$ cat src/rtl/fir_out_requant.sv
// fir_out_requant: output conditioning stage behind the 64-tap FIR.
// Rounds the Q2.30 accumulator to Q1.15 (round-half-up) and saturates it.
// Decimates by a run-time factor and stages kept samples into a small
// first-word-fall-through FIFO with a ready/valid sink interface.
// Sticky flags report saturation of kept samples and samples dropped on a full FIFO.
module fir_out_requant #(
  parameter int DIN_W  = 32,
  parameter int DOUT_W = 16,
  parameter int SHIFT  = 15,
  parameter int DEPTH  = 8
) (
  input  logic                              clk,
  input  logic                              reset,
  input  logic signed [DIN_W-1:0]           din,
  input  logic                              din_valid,
  input  logic        [3:0]                 decim,
  input  logic                              clr_flags,
  output logic signed [DOUT_W-1:0]          dout,
  output logic                              dout_valid,
  input  logic                              dout_ready,
  output logic        [$clog2(DEPTH+1)-1:0] fifo_level,
  output logic                              sat_flag,
  output logic                              ovf_flag
);

  localparam int AW    = $clog2(DEPTH);
  localparam int PTR_W = AW + 1;
  localparam int LVL_W = $clog2(DEPTH + 1);
  localparam int EXT_W = DIN_W + 1;

  // One extra bit of headroom so adding the rounding bias cannot wrap.
  localparam logic signed [EXT_W-1:0] ROUND_BIAS = EXT_W'(1) << (SHIFT - 1);
  localparam logic signed [EXT_W-1:0] SAT_MAX    = EXT_W'((1 << (DOUT_W - 1)) - 1);
  localparam logic signed [EXT_W-1:0] SAT_MIN    = ~SAT_MAX;

  logic signed [EXT_W-1:0]  din_ext;
  logic signed [EXT_W-1:0]  rounded;
  logic signed [DOUT_W-1:0] req_data;
  logic                     req_sat;

  logic [3:0]  dec_cnt;
  logic [3:0]  decim_eff;
  logic        keep;

  logic                     stage_valid;
  logic signed [DOUT_W-1:0] stage_data;

  logic signed [DOUT_W-1:0] mem [DEPTH];
  logic [PTR_W-1:0]         wr_ptr;
  logic [PTR_W-1:0]         rd_ptr;
  logic                     empty;
  logic                     full;
  logic                     do_read;
  logic                     do_write;
  logic                     drop;

  assign din_ext = {din[DIN_W-1], din};

  // Round half-up, shift to Q1.15, then clamp to the output range.
  always_comb begin
    // NOTE: every always_comb output gets a default first so no path can infer a latch.
    req_data = '0;
    req_sat  = 1'b0;
    rounded  = (din_ext + ROUND_BIAS) >>> SHIFT;
    if (rounded > SAT_MAX) begin
      req_data = {1'b0, {(DOUT_W-1){1'b1}}};
      req_sat  = 1'b1;
    end else if (rounded < SAT_MIN) begin
      req_data = {1'b1, {(DOUT_W-1){1'b0}}};
      req_sat  = 1'b1;
    end else begin
      req_data = rounded[DOUT_W-1:0];
    end
  end

  assign decim_eff = (decim == 4'd0) ? 4'd1 : decim;
  assign keep      = din_valid && (dec_cnt == 4'd0);

  // Decimation counter: advances per valid, wraps once it reaches decim_eff-1 or beyond.
  always_ff @(posedge clk or posedge reset) begin
    // NOTE: sequential state uses non-blocking assignments so every register samples pre-edge values.
    if (reset) begin
      dec_cnt <= 4'd0;
    end else if (din_valid) begin
      dec_cnt <= (dec_cnt >= decim_eff - 4'd1) ? 4'd0 : dec_cnt + 4'd1;
    end
  end

  // Stage register: captures each kept sample for one cycle before the FIFO write.
  always_ff @(posedge clk or posedge reset) begin
    if (reset) begin
      stage_valid <= 1'b0;
      stage_data  <= '0;
    end else begin
      stage_valid <= keep;
      if (keep) stage_data <= req_data;
    end
  end

  assign empty    = (wr_ptr == rd_ptr);
  assign full     = (wr_ptr[AW] != rd_ptr[AW]) && (wr_ptr[AW-1:0] == rd_ptr[AW-1:0]);
  assign do_read  = !empty && dout_ready;
  assign do_write = stage_valid && (!full || do_read);
  assign drop     = stage_valid && full && !do_read;

  // FIFO storage: written from the stage register, read combinationally at the head.
  always_ff @(posedge clk) begin
    // NOTE: the storage array has no reset; pointers alone define which entries are valid.
    if (do_write) mem[wr_ptr[AW-1:0]] <= stage_data;
  end

  // FIFO pointers: an extra wrap bit distinguishes full from empty.
  always_ff @(posedge clk or posedge reset) begin
    if (reset) begin
      wr_ptr <= '0;
      rd_ptr <= '0;
    end else begin
      if (do_write) wr_ptr <= wr_ptr + PTR_W'(1);
      if (do_read)  rd_ptr <= rd_ptr + PTR_W'(1);
    end
  end

  // Sticky flags: a set event in the same cycle overrides clr_flags.
  always_ff @(posedge clk or posedge reset) begin
    if (reset) begin
      sat_flag <= 1'b0;
      ovf_flag <= 1'b0;
    end else begin
      if (keep && req_sat) sat_flag <= 1'b1;
      else if (clr_flags)  sat_flag <= 1'b0;
      if (drop)            ovf_flag <= 1'b1;
      else if (clr_flags)  ovf_flag <= 1'b0;
    end
  end

  // Head is forced to zero while empty so the stale array never shows on dout.
  assign dout       = empty ? '0 : mem[rd_ptr[AW-1:0]];
  assign dout_valid = !empty;
  assign fifo_level = LVL_W'(wr_ptr - rd_ptr);

endmodule

$ cat config.mk
export PLATFORM = asap7
export DESIGN_NAME = fir_out_requant
export DESIGN_NICKNAME = d
export VERILOG_FILES = /design/src/rtl/fir_out_requant.sv
export SDC_FILE = /design/constraint.sdc
export NUM_CORES = 1
export LEC_CHECK = 0
export BUFFER_PORTS_ARGS = -buffer_cell BUFx2_ASAP7_75t_R
export CAP_MARGIN = 20
export CORE_ASPECT_RATIO = 0.9
export CORE_MARGIN = 0.75
export CORE_UTILIZATION = 40
export CORNER = TC
export DETAILED_ROUTE_END_ITERATION = 16
export PLACE_DENSITY = 0.58
export SYNTH_ARGS = -nofsm -noshare
export SYNTH_HDL_FRONTEND = slang
export SYNTH_SLANG_ARGS = --single-unit
$ cat constraint.sdc
# times in ps, capacitances in fF
create_clock -name clk -period 350 [get_ports clk]
set_clock_uncertainty 5 [all_clocks]
set_input_delay 35 -clock clk [delete_from_list [all_inputs] [get_ports clk]]
set_output_delay 35 -clock clk [all_outputs]
set_load 1 [all_outputs]
==> impl_metrics.py, run 1 <==
metrics = {
    "synth": {
        "synth_top_cell_area_share_pct": 31.42,
        "synth.avg_cell_area_um2": 0.1330,
        "yosys_warnings": 1,
        "seq_area_frac_synth_pct": 41.31,
        "synth_xor_area_share_pct": 4.050,
        "synthCells": 893,
        "synth_comb_area_leader": "simple AND/OR/NAND/NOR gates",
        "synth.most_common_cell": "DFFHQNx1",
        "ys_async_sr_fraction_pct": 19.50,
        "yosys.area_share.simple_pct": 23.38,
        "synth_common_cells": "DFFHQNx1 (128), NAND2x1 (118), AOI21x1 (89)",
        "ys_types": 33,
        "netlist_top_cells_area": "DFFHQNx1 (31%), DFFASRHQNx1 (9.9%), AOI21x1 (8.7%)",
        "synth_top_area_cell": "DFFHQNx1",
        "synth_compound_gate_area_share_pct": 21.85,
        "synthAdderAreaFrac_pct": 1.117,
        "syn_area_um2": 118.8,
        "synth_flop_cell": "DFFHQNx1",
        "ys_ff_latch": 159,
    },
    "grt": {
        "grt_pass1_wl_mm": 3.747,
        "grt_max_degree": 35,
        "grt_pass1_vias": 7200,
        "grt_remaining_overflow": 0,
        "grt_usage_pct": 8.396,
    },
    "cells_and_area": {
        "stdcell_count": 1121,
        "syn_to_final_growth_pct": 13.52,
        "diodes": 0,
        "finalNetCount": 1031,
        "drive_above_1_share_pct": 37.56,
    },
    "routing": {
        "detail_route.first_pass.iterations": 3,
        "wl_m3_mm": 1.165,
        "ant_nets": 0,
        "drc_errors": 0,
        "wirelength_mm": 2.380,
        "wl_per_cell_um": 2.123,
        "m2_length_mm": 1.087,
        "drt_iter0_drc": 144,
        "vias_per_cell": 7.072,
        "via_count": 7928,
        "wl_m4_um": 82,
    },
    "sta": {
        "rsz0062_at_grt": "true",
        "setup_viol": 19,
        "worst_pin_slew_ps": 143.6,
        "post-route-period-util_pct": 111.4,
        "fmax_mhz": 2566,
        "maxSlewViolCount": 0,
        "hold_slack_ps": 2.334,
        "final_hold_viol_count": 0,
        "period_minus_slack_ps": 389.8,
        "finalWorstSetupSlack_ps": -39.76,
        "slew_headroom_pct": 55.14,
        "tns_ps": -560.5,
    },
    "pwr": {
        "switching_share_pct": 34.72,
        "p_int_mw": 1.974,
        "p_seq_share_pct": 39.0,
        "clkPwrFrac_pct": 15.4,
        "cellPowerDensity_mw_per_mm2": 22420,
        "p_leak_nw": 118.2,
        "power_frac_comb_pct": 45.5,
        "irDropWorstVdd_uv": 7815,
        "p_sw_mw": 1.050,
    },
    "worst_setup_path": {
        "end_kind": "primary output",
        "crit_buf_inv": 4,
        "cp_slowest_cell": "DFFASRHQNx1",
        "cpPeakStageDelay_ps": 60,
        "worst-path-max-fanout": 8,
        "cp_top_family": "buffers and inverters",
        "crit_chain": "BUFx3, BUFx24, BUFx24, NAND2x1, OA211x2, OR3x1, AND3x1, BUFx3",
        "start_kind": "flip-flop",
        "worst-setup-path-type": "reg2out",
        "cp.arrival_ps": 350,
        "worstPathRequired_ps": 310,
    },
    "run": {
        "max_cap_violations": 0,
    },
    "clock_network": {
        "cts_made_buffers": 17,
        "clock_path_buffers": 2,
        "clock_sink_count": 159,
        "clock_latency_ps": 87,
        "cts_root_buffer": "BUFx4",
        "clk_pin_slew_ps": 16,
        "ctsHtreeMaxLevel": 4,
        "tritoncts": "built",
    },
    "placed_design": {
        "port_buffers": 49,
        "dp_hpwl_mm": 1.467,
        "preCtsSetupSlack_ps": 0.7573,
        "dp_cells": 1038,
        "place_congestion": 0.5512,
    },
    "die": {
        "start_util_pct": 40.42,
        "die-area_um2": 351.0,
        "fp.dieH_um": 17.85,
        "fp.dieW_um": 19.67,
        "coreArea_um2": 293.9,
        "num_io_pins": 64,
        "fp-row-count": 60,
    },
    "run_status": {
        "violations": "negative setup slack",
        "status": "finished with violations",
    },
    "min_path": {
        "worstHoldPathType": "in2reg",
    },
}
[cell type report]
cell class	instances	area, um^2
fillers	1501	159.1
tie cells	31	1.356
clock inverters	8	0.6561
repair buffers	123	12.31
clock buffers	24	4.272
flip-flops and latches	159	49.08
inverters	78	3.514
multi-input cells	578	60.19
well taps	120	3.499
[worst register-to-register path, stage by stage, from the launching register on]
cell         delay [ps]
DFFASRHQNx1          62
BUFx3                30
XOR2x2               32
OR5x2                74
AND2x4               54
NAND2x2              35
BUFx6f               27
AOI21x1              14
[worst paths after layout]
path                                 from             to  slack [ps]  cells after the start
worst min register to register  mem[7][0]      mem[7][0]          48                      1
worst max register to register  rd_ptr[0]      mem[4][9]           9                      7
max in group asynchronous           reset  stage_data[8]         295                      5
min in group asynchronous           reset     dec_cnt[2]           9                      5
worst max-delay path            rd_ptr[0]        dout[5]         -40                      8
worst min-delay path              din[23]  stage_data[8]           2                      4
[power by group through the flow]
stage | Clock, mW | Sequential [mW] | Combinational (mW)
final | 0.467 | 1.18 | 1.38
after global routing | 0.486 | 1.20 | 1.44
after CTS | 0.471 | 1.18 | 1.38
after detailed placement | 0 | 1.20 | 1.21
after global placement | 0 | 1.20 | 1.20
after floorplan | 0 | 1.10 | 1.09
[metrics by stage]
| stage | power [mW] | instance area (um^2) | utilization (%) |
|---|---|---|---|
| after floorplan | 2.188 | 120.1 | - |
| after CTS | 3.030 | 134.7 | 45.82 |
| after global routing | 3.126 | 134.9 | 45.88 |
| after global placement | 2.401 | 123.4 | 41.97 |
| after detailed placement | 2.408 | 123.4 | 41.97 |
| final | 3.024 | 134.9 | 45.88 |
[layout by cell type (no fill, tap or decap), types with 8 or more instances in the layout]
master         n
OA211x2       67
OA21x2        50
AND3x1        75
XNOR2x2       22
BUFx6f        10
AND2x2        48
DFFASRHQNx1   31
INVx1         77
OR3x1         36
BUFx3         36
NAND2x1      114
AND4x1        10
AO21x1        11
TIEHIx1       31
BUFx2         70
XOR2x2         8
BUFx10        20
AOI21x1       89
AOI22x1        8
DFFHQNx1     128
[flip-flops by register name, summed over array words and instances, names as in the netlist]
register,cells
mem,128
stage_data,16
dec_cnt,4
rd_ptr,4
wr_ptr,4
ovf_flag,1
sat_flag,1
stage_valid,1
[layer usage]
metal	GRT usage (%)	vias up	share of wire (%)
M7	0	-	0
M6	0	0	0
M5	1.982	0	1.9
M4	1.435	48	3.4
M3	17.14	258	49
M2	20.34	4460	46
M1	-	3162	-
[kinds of logic (layout without fill, tap and decap cells)]
| kind of cell | Yosys count | after routing |
|---|---|---|
| flops | 159 | 159 |
| buf+inv | 155 | 233 |
| compound gates | 229 | 229 |
| other cells | 1 | 31 |
| xor+xnor | 30 | 30 |
| simple gates | 310 | 310 |
| fa+ha+maj | 9 | 9 |
[timing repair]
item / in CTS / in global routing
hold buffers: 31 / 1
pin swaps: 19 / 15
setup buffers: 12 / 0
cloned: 7 / 0
endpoints found under the setup margin: 52 / 34
endpoints found under the hold margin: 51 / 1
resized for setup: 35 / 3
No activity file was read; power rests on OpenSTA's default activity.
==> run 2, diff against run 1 <==
Settings changed: GPL_TIMING_DRIVEN set to 0.
==> run 2 against run 1 <==
Effect of this change:
- the run still ends with negative setup slack unresolved
- utilization rose by 1.6 points
- sequential cell count did not move
- non-clock buffer count rose by 47
- sequential power fell by 8%
- die area did not move
- clock power rose by 8.1%
- critical endpoint is now dout[3]
- highest routed layer unchanged
==> impl_metrics.py, run 2 (synthesized netlist as in run 1, its figures left out) <==
metrics = {
    "die": {
        "fp.dieW_um": 19.67,
        "fp-row-count": 60,
        "die-area_um2": 351.0,
        "num_io_pins": 64,
        "fp.dieH_um": 17.85,
        "coreArea_um2": 293.9,
        "start_util_pct": 40.42,
    },
    "worst_setup_path": {
        "crit_buf_inv": 4,
        "rrSetupSlack_ps": 19,
        "cpPeakStageDelay_ps": 60,
        "cp.arrival_ps": 342,
        "worstPathRequired_ps": 310,
        "end_kind": "primary output",
        "worst-setup-path-type": "reg2out",
        "reg2regPathDepth": 8,
        "cp-endpoint": "dout[3]",
        "worst-path-max-fanout": 6,
        "cp_common_cell": "BUFx12f",
        "reg2reg_to": "mem[3][15]",
        "start_kind": "flip-flop",
        "cp.depth": 8,
        "worstReg2RegStart": "rd_ptr[1]",
        "crit_chain": "BUFx6f, BUFx12f, BUFx12f, NAND2x1, OA211x2, OR3x1, AND3x1, BUFx3",
        "cp_top_family": "buffers and inverters",
        "cp_slowest_cell": "DFFASRHQNx1",
        "crit_start": "rd_ptr[0]",
    },
    "placed_design": {
        "port_buffers": 47,
        "preCtsSetupSlack_ps": 0.5109,
        "dp_hpwl_mm": 1.838,
        "dp_cells": 1090,
        "place_congestion": 0.5522,
    },
    "run_status": {
        "status": "finished with violations",
        "violations": "negative setup slack",
    },
    "clock_network": {
        "clock_sink_count": 159,
        "clock_latency_ps": 88,
        "tritoncts": "built",
        "cts_root_buffer": "BUFx4",
        "clk_pin_slew_ps": 21,
        "cts_made_buffers": 17,
        "ctsHtreeMaxLevel": 4,
        "clock_path_buffers": 2,
    },
    "sta": {
        "fmax_mhz": 2618,
        "setup_viol": 19,
        "final_hold_viol_count": 0,
        "slew_headroom_pct": 18.19,
        "post-route-period-util_pct": 109.1,
        "worst_pin_slew_ps": 261.8,
        "period_minus_slack_ps": 382.0,
        "maxSlewViolCount": 0,
        "finalWorstSetupSlack_ps": -31.98,
        "rsz0062_at_grt": "true",
    },
    "cells_and_area": {
        "finalNetCount": 1078,
        "stdcell_count": 1168,
        "largest_reg_flops": 128,
        "diodes": 0,
        "final_cell_mix": "DFFHQNx1 (128), NAND2x1 (117), BUFx2 (92), AOI21x1 (89), INVx1 (77)",
        "drive_above_1_share_pct": 39.89,
        "final_common_cell": "DFFHQNx1",
        "syn_to_final_growth_pct": 17.40,
    },
    "pwr": {
        "p_leak_nw": 125.1,
        "power_frac_comb_pct": 49.7,
        "clkPwrFrac_pct": 15.9,
        "p_seq_share_pct": 34.4,
        "p_int_mw": 2.081,
        "irDropWorstVdd_uv": 6263,
        "p_total_mw": 3.173,
        "switching_share_pct": 34.40,
        "p_sw_mw": 1.091,
        "cellPowerDensity_mw_per_mm2": 22750,
    },
    "routing": {
        "drt_iter0_drc": 176,
        "via_count": 8109,
        "wirelength_mm": 2.456,
        "ant_nets": 0,
        "vias_per_cell": 6.943,
        "detail_route.first_pass.iterations": 5,
        "drc_errors": 0,
        "wl_per_cell_um": 2.103,
    },
    "run": {
        "max_cap_violations": 0,
    },
    "grt": {
        "grt_remaining_overflow": 0,
        "grt_pass1_wl_mm": 3.746,
        "grt_max_degree": 32,
        "grt_usage_pct": 8.449,
        "grt_pass1_vias": 7194,
    },
    "min_path": {
        "worstHoldPathType": "in2reg",
    },
}
run 2: routing by layer:
| layer | track usage (%) | vias to the layer above | wire, um |
|---|---|---|---|
| M2 | 21.03 | 4527 | 1104 |
| M5 | 1.588 | 0 | 31 |
| M4 | 1.780 | 40 | 119 |
| M1 | - | 3255 | - |
| M6 | 0 | 0 | 0 |
| M7 | 0 | - | 0 |
| M3 | 16.84 | 287 | 1200 |
run 2: worst min path at each step:
| stage | start | end | slack [ps] | depth (start not counted) |
|---|---|---|---|---|
| 6_report | din[22] | stage_data[7] | 2 | 4 |
| 5_1_grt | din[26] | stage_data[11] | 0.05 | 4 |
| 4_1_cts | din[22] | stage_data[7] | 0.2 | 4 |
| 3_5_place_dp | clr_flags | sat_flag | 48 | 2 |
| 3_3_place_gp | clr_flags | sat_flag | 48 | 2 |
| 2_1_floorplan | clr_flags | ovf_flag | 25 | 1 |
run 2: layout make-up:
cell class / instances / area, um^2
fillers: 1487 / 154.5
tie cells: 31 / 1.356
multi-input cells: 578 / 59.98
well taps: 120 / 3.499
plain buffers: 77 / 8.675
repair buffers: 93 / 8.004
clock buffers: 21 / 4.476
inverters: 78 / 3.485
flip-flops and latches: 159 / 49.08
clock inverters: 11 / 0.9185
run 2: tightest hold or removal path, cell delays in order:
cell and delay [ps]:
BUFx2 22, XNOR2x2 25, AO21x1 14, AOI22x1 10
run 2: timing repair:
action	4_1_cts	5_1_grt
setup buffers	13	2
gates cloned	4	4
gates resized for setup	90	15
endpoints found under the hold margin	22	0
hold buffers	23	0
setup endpoints to repair	28	19
pin swaps	9	20
run 2: stage by stage:
step	utilization [%]	area, um^2	hold slack [ps]	TNS (ps)
after detailed placement	43.22	127.0	47.61	0
after global placement	43.22	127.0	47.66	0
after global routing	47.45	139.5	0.05399	-680.8
after CTS	47.12	138.5	0.2040	-483.4
final	47.45	139.5	1.850	-506.6
after floorplan	-	120.1	24.73	0
run 2: power by group through the flow:
stage / combinational [mW] / sequential (mW) / clock [mW]
global placement: 1.35 / 1.12 / 0
CTS: 1.54 / 1.09 / 0.507
floorplan: 1.09 / 1.10 / 0
global route: 1.65 / 1.10 / 0.525
detailed placement: 1.36 / 1.12 / 0
finish: 1.58 / 1.09 / 0.505
==> run 3, diff against run 2 <==
Settings changed: CELL_PAD_IN_SITES_DETAIL_PLACEMENT set to 1, CELL_PAD_IN_SITES_GLOBAL_PLACEMENT set to 2, PLACE_DENSITY 0.58 to 0.89.
==> run 3 against run 2 <==
Effect of this change:
- the run still ends with negative setup slack unresolved
- routed wire length up 2.5%
- global-route usage up 0.49 points
- count of clock-buffer cells in the layout up 6
- first-iteration DRC count down 24%
- clock power up 3%
- non-clock buffer count down 8
- utilization down 0.23 points
- fmax down 0.13%
- critical path type unchanged
==> impl_metrics.py, run 3 (synthesized netlist as in run 1, its figures left out) <==
metrics = {
    "cells_and_area": {
        "n_fill_cell": 1886,
        "final_cell_mix": "DFFHQNx1 (128), NAND2x1 (117), BUFx2 (89), AOI21x1 (89), INVx1 (76)",
        "drive_above_1_share_pct": 39.52,
        "multiInputGateArea_um2": 59.98,
        "diodes": 0,
        "final_util_pct": 47.22,
        "stdcell_count": 1160,
        "finalNetCount": 1070,
        "syn_to_final_growth_pct": 16.83,
        "seqCellArea_um2": 49.08,
        "post-route-cell-area_um2": 138.8,
        "largest_reg_flops": 128,
        "final_common_cell": "DFFHQNx1",
    },
    "die": {
        "fp-row-count": 60,
        "start_util_pct": 40.42,
        "coreArea_um2": 293.9,
        "fp.dieH_um": 17.85,
        "num_io_pins": 64,
        "fp.dieW_um": 19.67,
        "die-area_um2": 351.0,
    },
    "sta": {
        "rsz0062_at_grt": "true",
        "period_minus_slack_ps": 382.5,
        "hold_slack_ps": 2.580,
        "maxSlewViolCount": 0,
        "fmax_mhz": 2614,
        "slew_headroom_pct": 14.42,
        "post-route-period-util_pct": 109.3,
        "setup_viol": 19,
        "worst_pin_slew_ps": 273.8,
        "finalWorstSetupSlack_ps": -32.49,
        "final_hold_viol_count": 0,
    },
    "run_status": {
        "violations": "negative setup slack",
        "status": "finished with violations",
    },
    "min_path": {
        "worstHoldPathType": "in2reg",
    },
    "routing": {
        "via_count": 8161,
        "vias_per_cell": 7.035,
        "wl_m3_mm": 1.249,
        "drt_iter0_drc": 134,
        "wl_m4_um": 116,
        "ant_nets": 0,
        "drc_errors": 0,
        "m2_length_mm": 1.110,
        "wirelength_mm": 2.518,
        "detail_route.first_pass.iterations": 4,
        "wl_per_cell_um": 2.171,
    },
    "placed_design": {
        "dp_hpwl_mm": 1.911,
        "dp_cells": 1090,
        "place_congestion": 0.5512,
        "postPlaceCellArea_um2": 127.0,
        "port_buffers": 47,
    },
    "worst_setup_path": {
        "worst-setup-path-type": "reg2out",
        "end_kind": "primary output",
        "worst-path-max-fanout": 7,
        "cp.arrival_ps": 342,
        "cpPeakStageDelay_ps": 60,
        "crit_chain": "BUFx6f, BUFx12f, BUFx12f, NAND2x1, OA211x2, OR3x1, AND3x1, BUFx3",
        "cp_common_cell": "BUFx12f",
        "crit_buf_inv": 4,
        "start_kind": "flip-flop",
        "cp_top_family": "buffers and inverters",
        "cp_slowest_cell": "DFFASRHQNx1",
        "worstPathRequired_ps": 310,
    },
    "clock_network": {
        "clock_path_buffers": 2,
        "clk_pin_slew_ps": 17,
        "clock_sink_count": 159,
        "tritoncts": "built",
        "ctsHtreeMaxLevel": 4,
        "clock_latency_ps": 87,
        "cts_made_buffers": 17,
        "cts_root_buffer": "BUFx4",
    },
    "pwr": {
        "cellPowerDensity_mw_per_mm2": 22840,
        "irDropWorstVdd_uv": 6550,
        "p_leak_nw": 124.2,
    },
    "grt": {
        "grt_pass1_vias": 7749,
        "grt_max_degree": 32,
        "grt_pass1_wl_mm": 3.999,
        "grt_usage_pct": 8.944,
        "grt_remaining_overflow": 0,
    },
    "run": {
        "max_cap_violations": 0,
    },
}
## run 3: cell types whose count changed in the layout (fill, tap and decap cells not counted), sizes merged
cell / delta
INV: -6
BUF: -2
## run 3: timing repair
| action | in CTS | in global routing |
|---|---|---|
| pin swaps | 17 | 33 |
| hold buffers | 23 | 0 |
| hold endpoints to repair | 22 | 0 |
| setup endpoints to repair | 21 | 19 |
| setup buffers | 9 | 1 |
| resized for setup | 85 | 12 |
| cloned | 5 | 0 |
## run 3: layout make-up
cell class	instances	share of cell area (%)
Buffer	77	6.072
Clock buffer	27	3.750
Clock inverter	5	0.3047
Inverter	78	2.511
Multi-Input combinational cell	578	43.22
Sequential cell	159	35.36
Tap cell	120	2.521
Tie cell	31	0.9770
Timing Repair Buffer	85	5.284
## run 3: metrics by stage
stage | setup TNS (ps) | setup slack, ps | total power, mW
after floorplan | 0 | 33.13 | 2.188
after global placement | 0 | 2.623 | 2.464
after detailed placement | 0 | 1.525 | 2.479
after CTS | -496.5 | -29.36 | 3.149
after global routing | -721.8 | -43.07 | 3.274
final | -493.7 | -32.49 | 3.169
## run 3: metal layers
layer / GRT usage [%] / part of all wire, %
M5: 1.738 / 1.6
M4: 1.847 / 4.6
M7: 0 / 0
M2: 21.65 / 44
M3: 18.29 / 50
M6: 0 / 0
## run 3: power by group
group          switching, mW  total [mW]  leakage, nW  internal [mW]
clock                  0.211       0.521         8.18          0.310
combinational          0.728        1.56         81.9          0.827
sequential             0.139        1.09         34.1          0.954
total                   1.08        3.17          124           2.09
## run 3: worst paths after layout
kind / startpoint / endpoint / slack (ps) / cells past startpoint
worst max-delay path: rd_ptr[0] / dout[7] / -32 / 8
worst min-delay path: clr_flags / ovf_flag / 3 / 5
worst max register to register: rd_ptr[1] / mem[3][13] / 20 / 8
worst min register to register: mem[7][14] / mem[7][14] / 47 / 1
max in group asynchronous: reset / stage_data[11] / 275 / 2
min in group asynchronous: reset / wr_ptr[2] / 3 / 2
## run 3: tightest hold or removal path: stages
cell and delay (ps):
BUFx2 13, BUFx2 16, BUFx2 16, BUFx2 20, OAI22x1 9
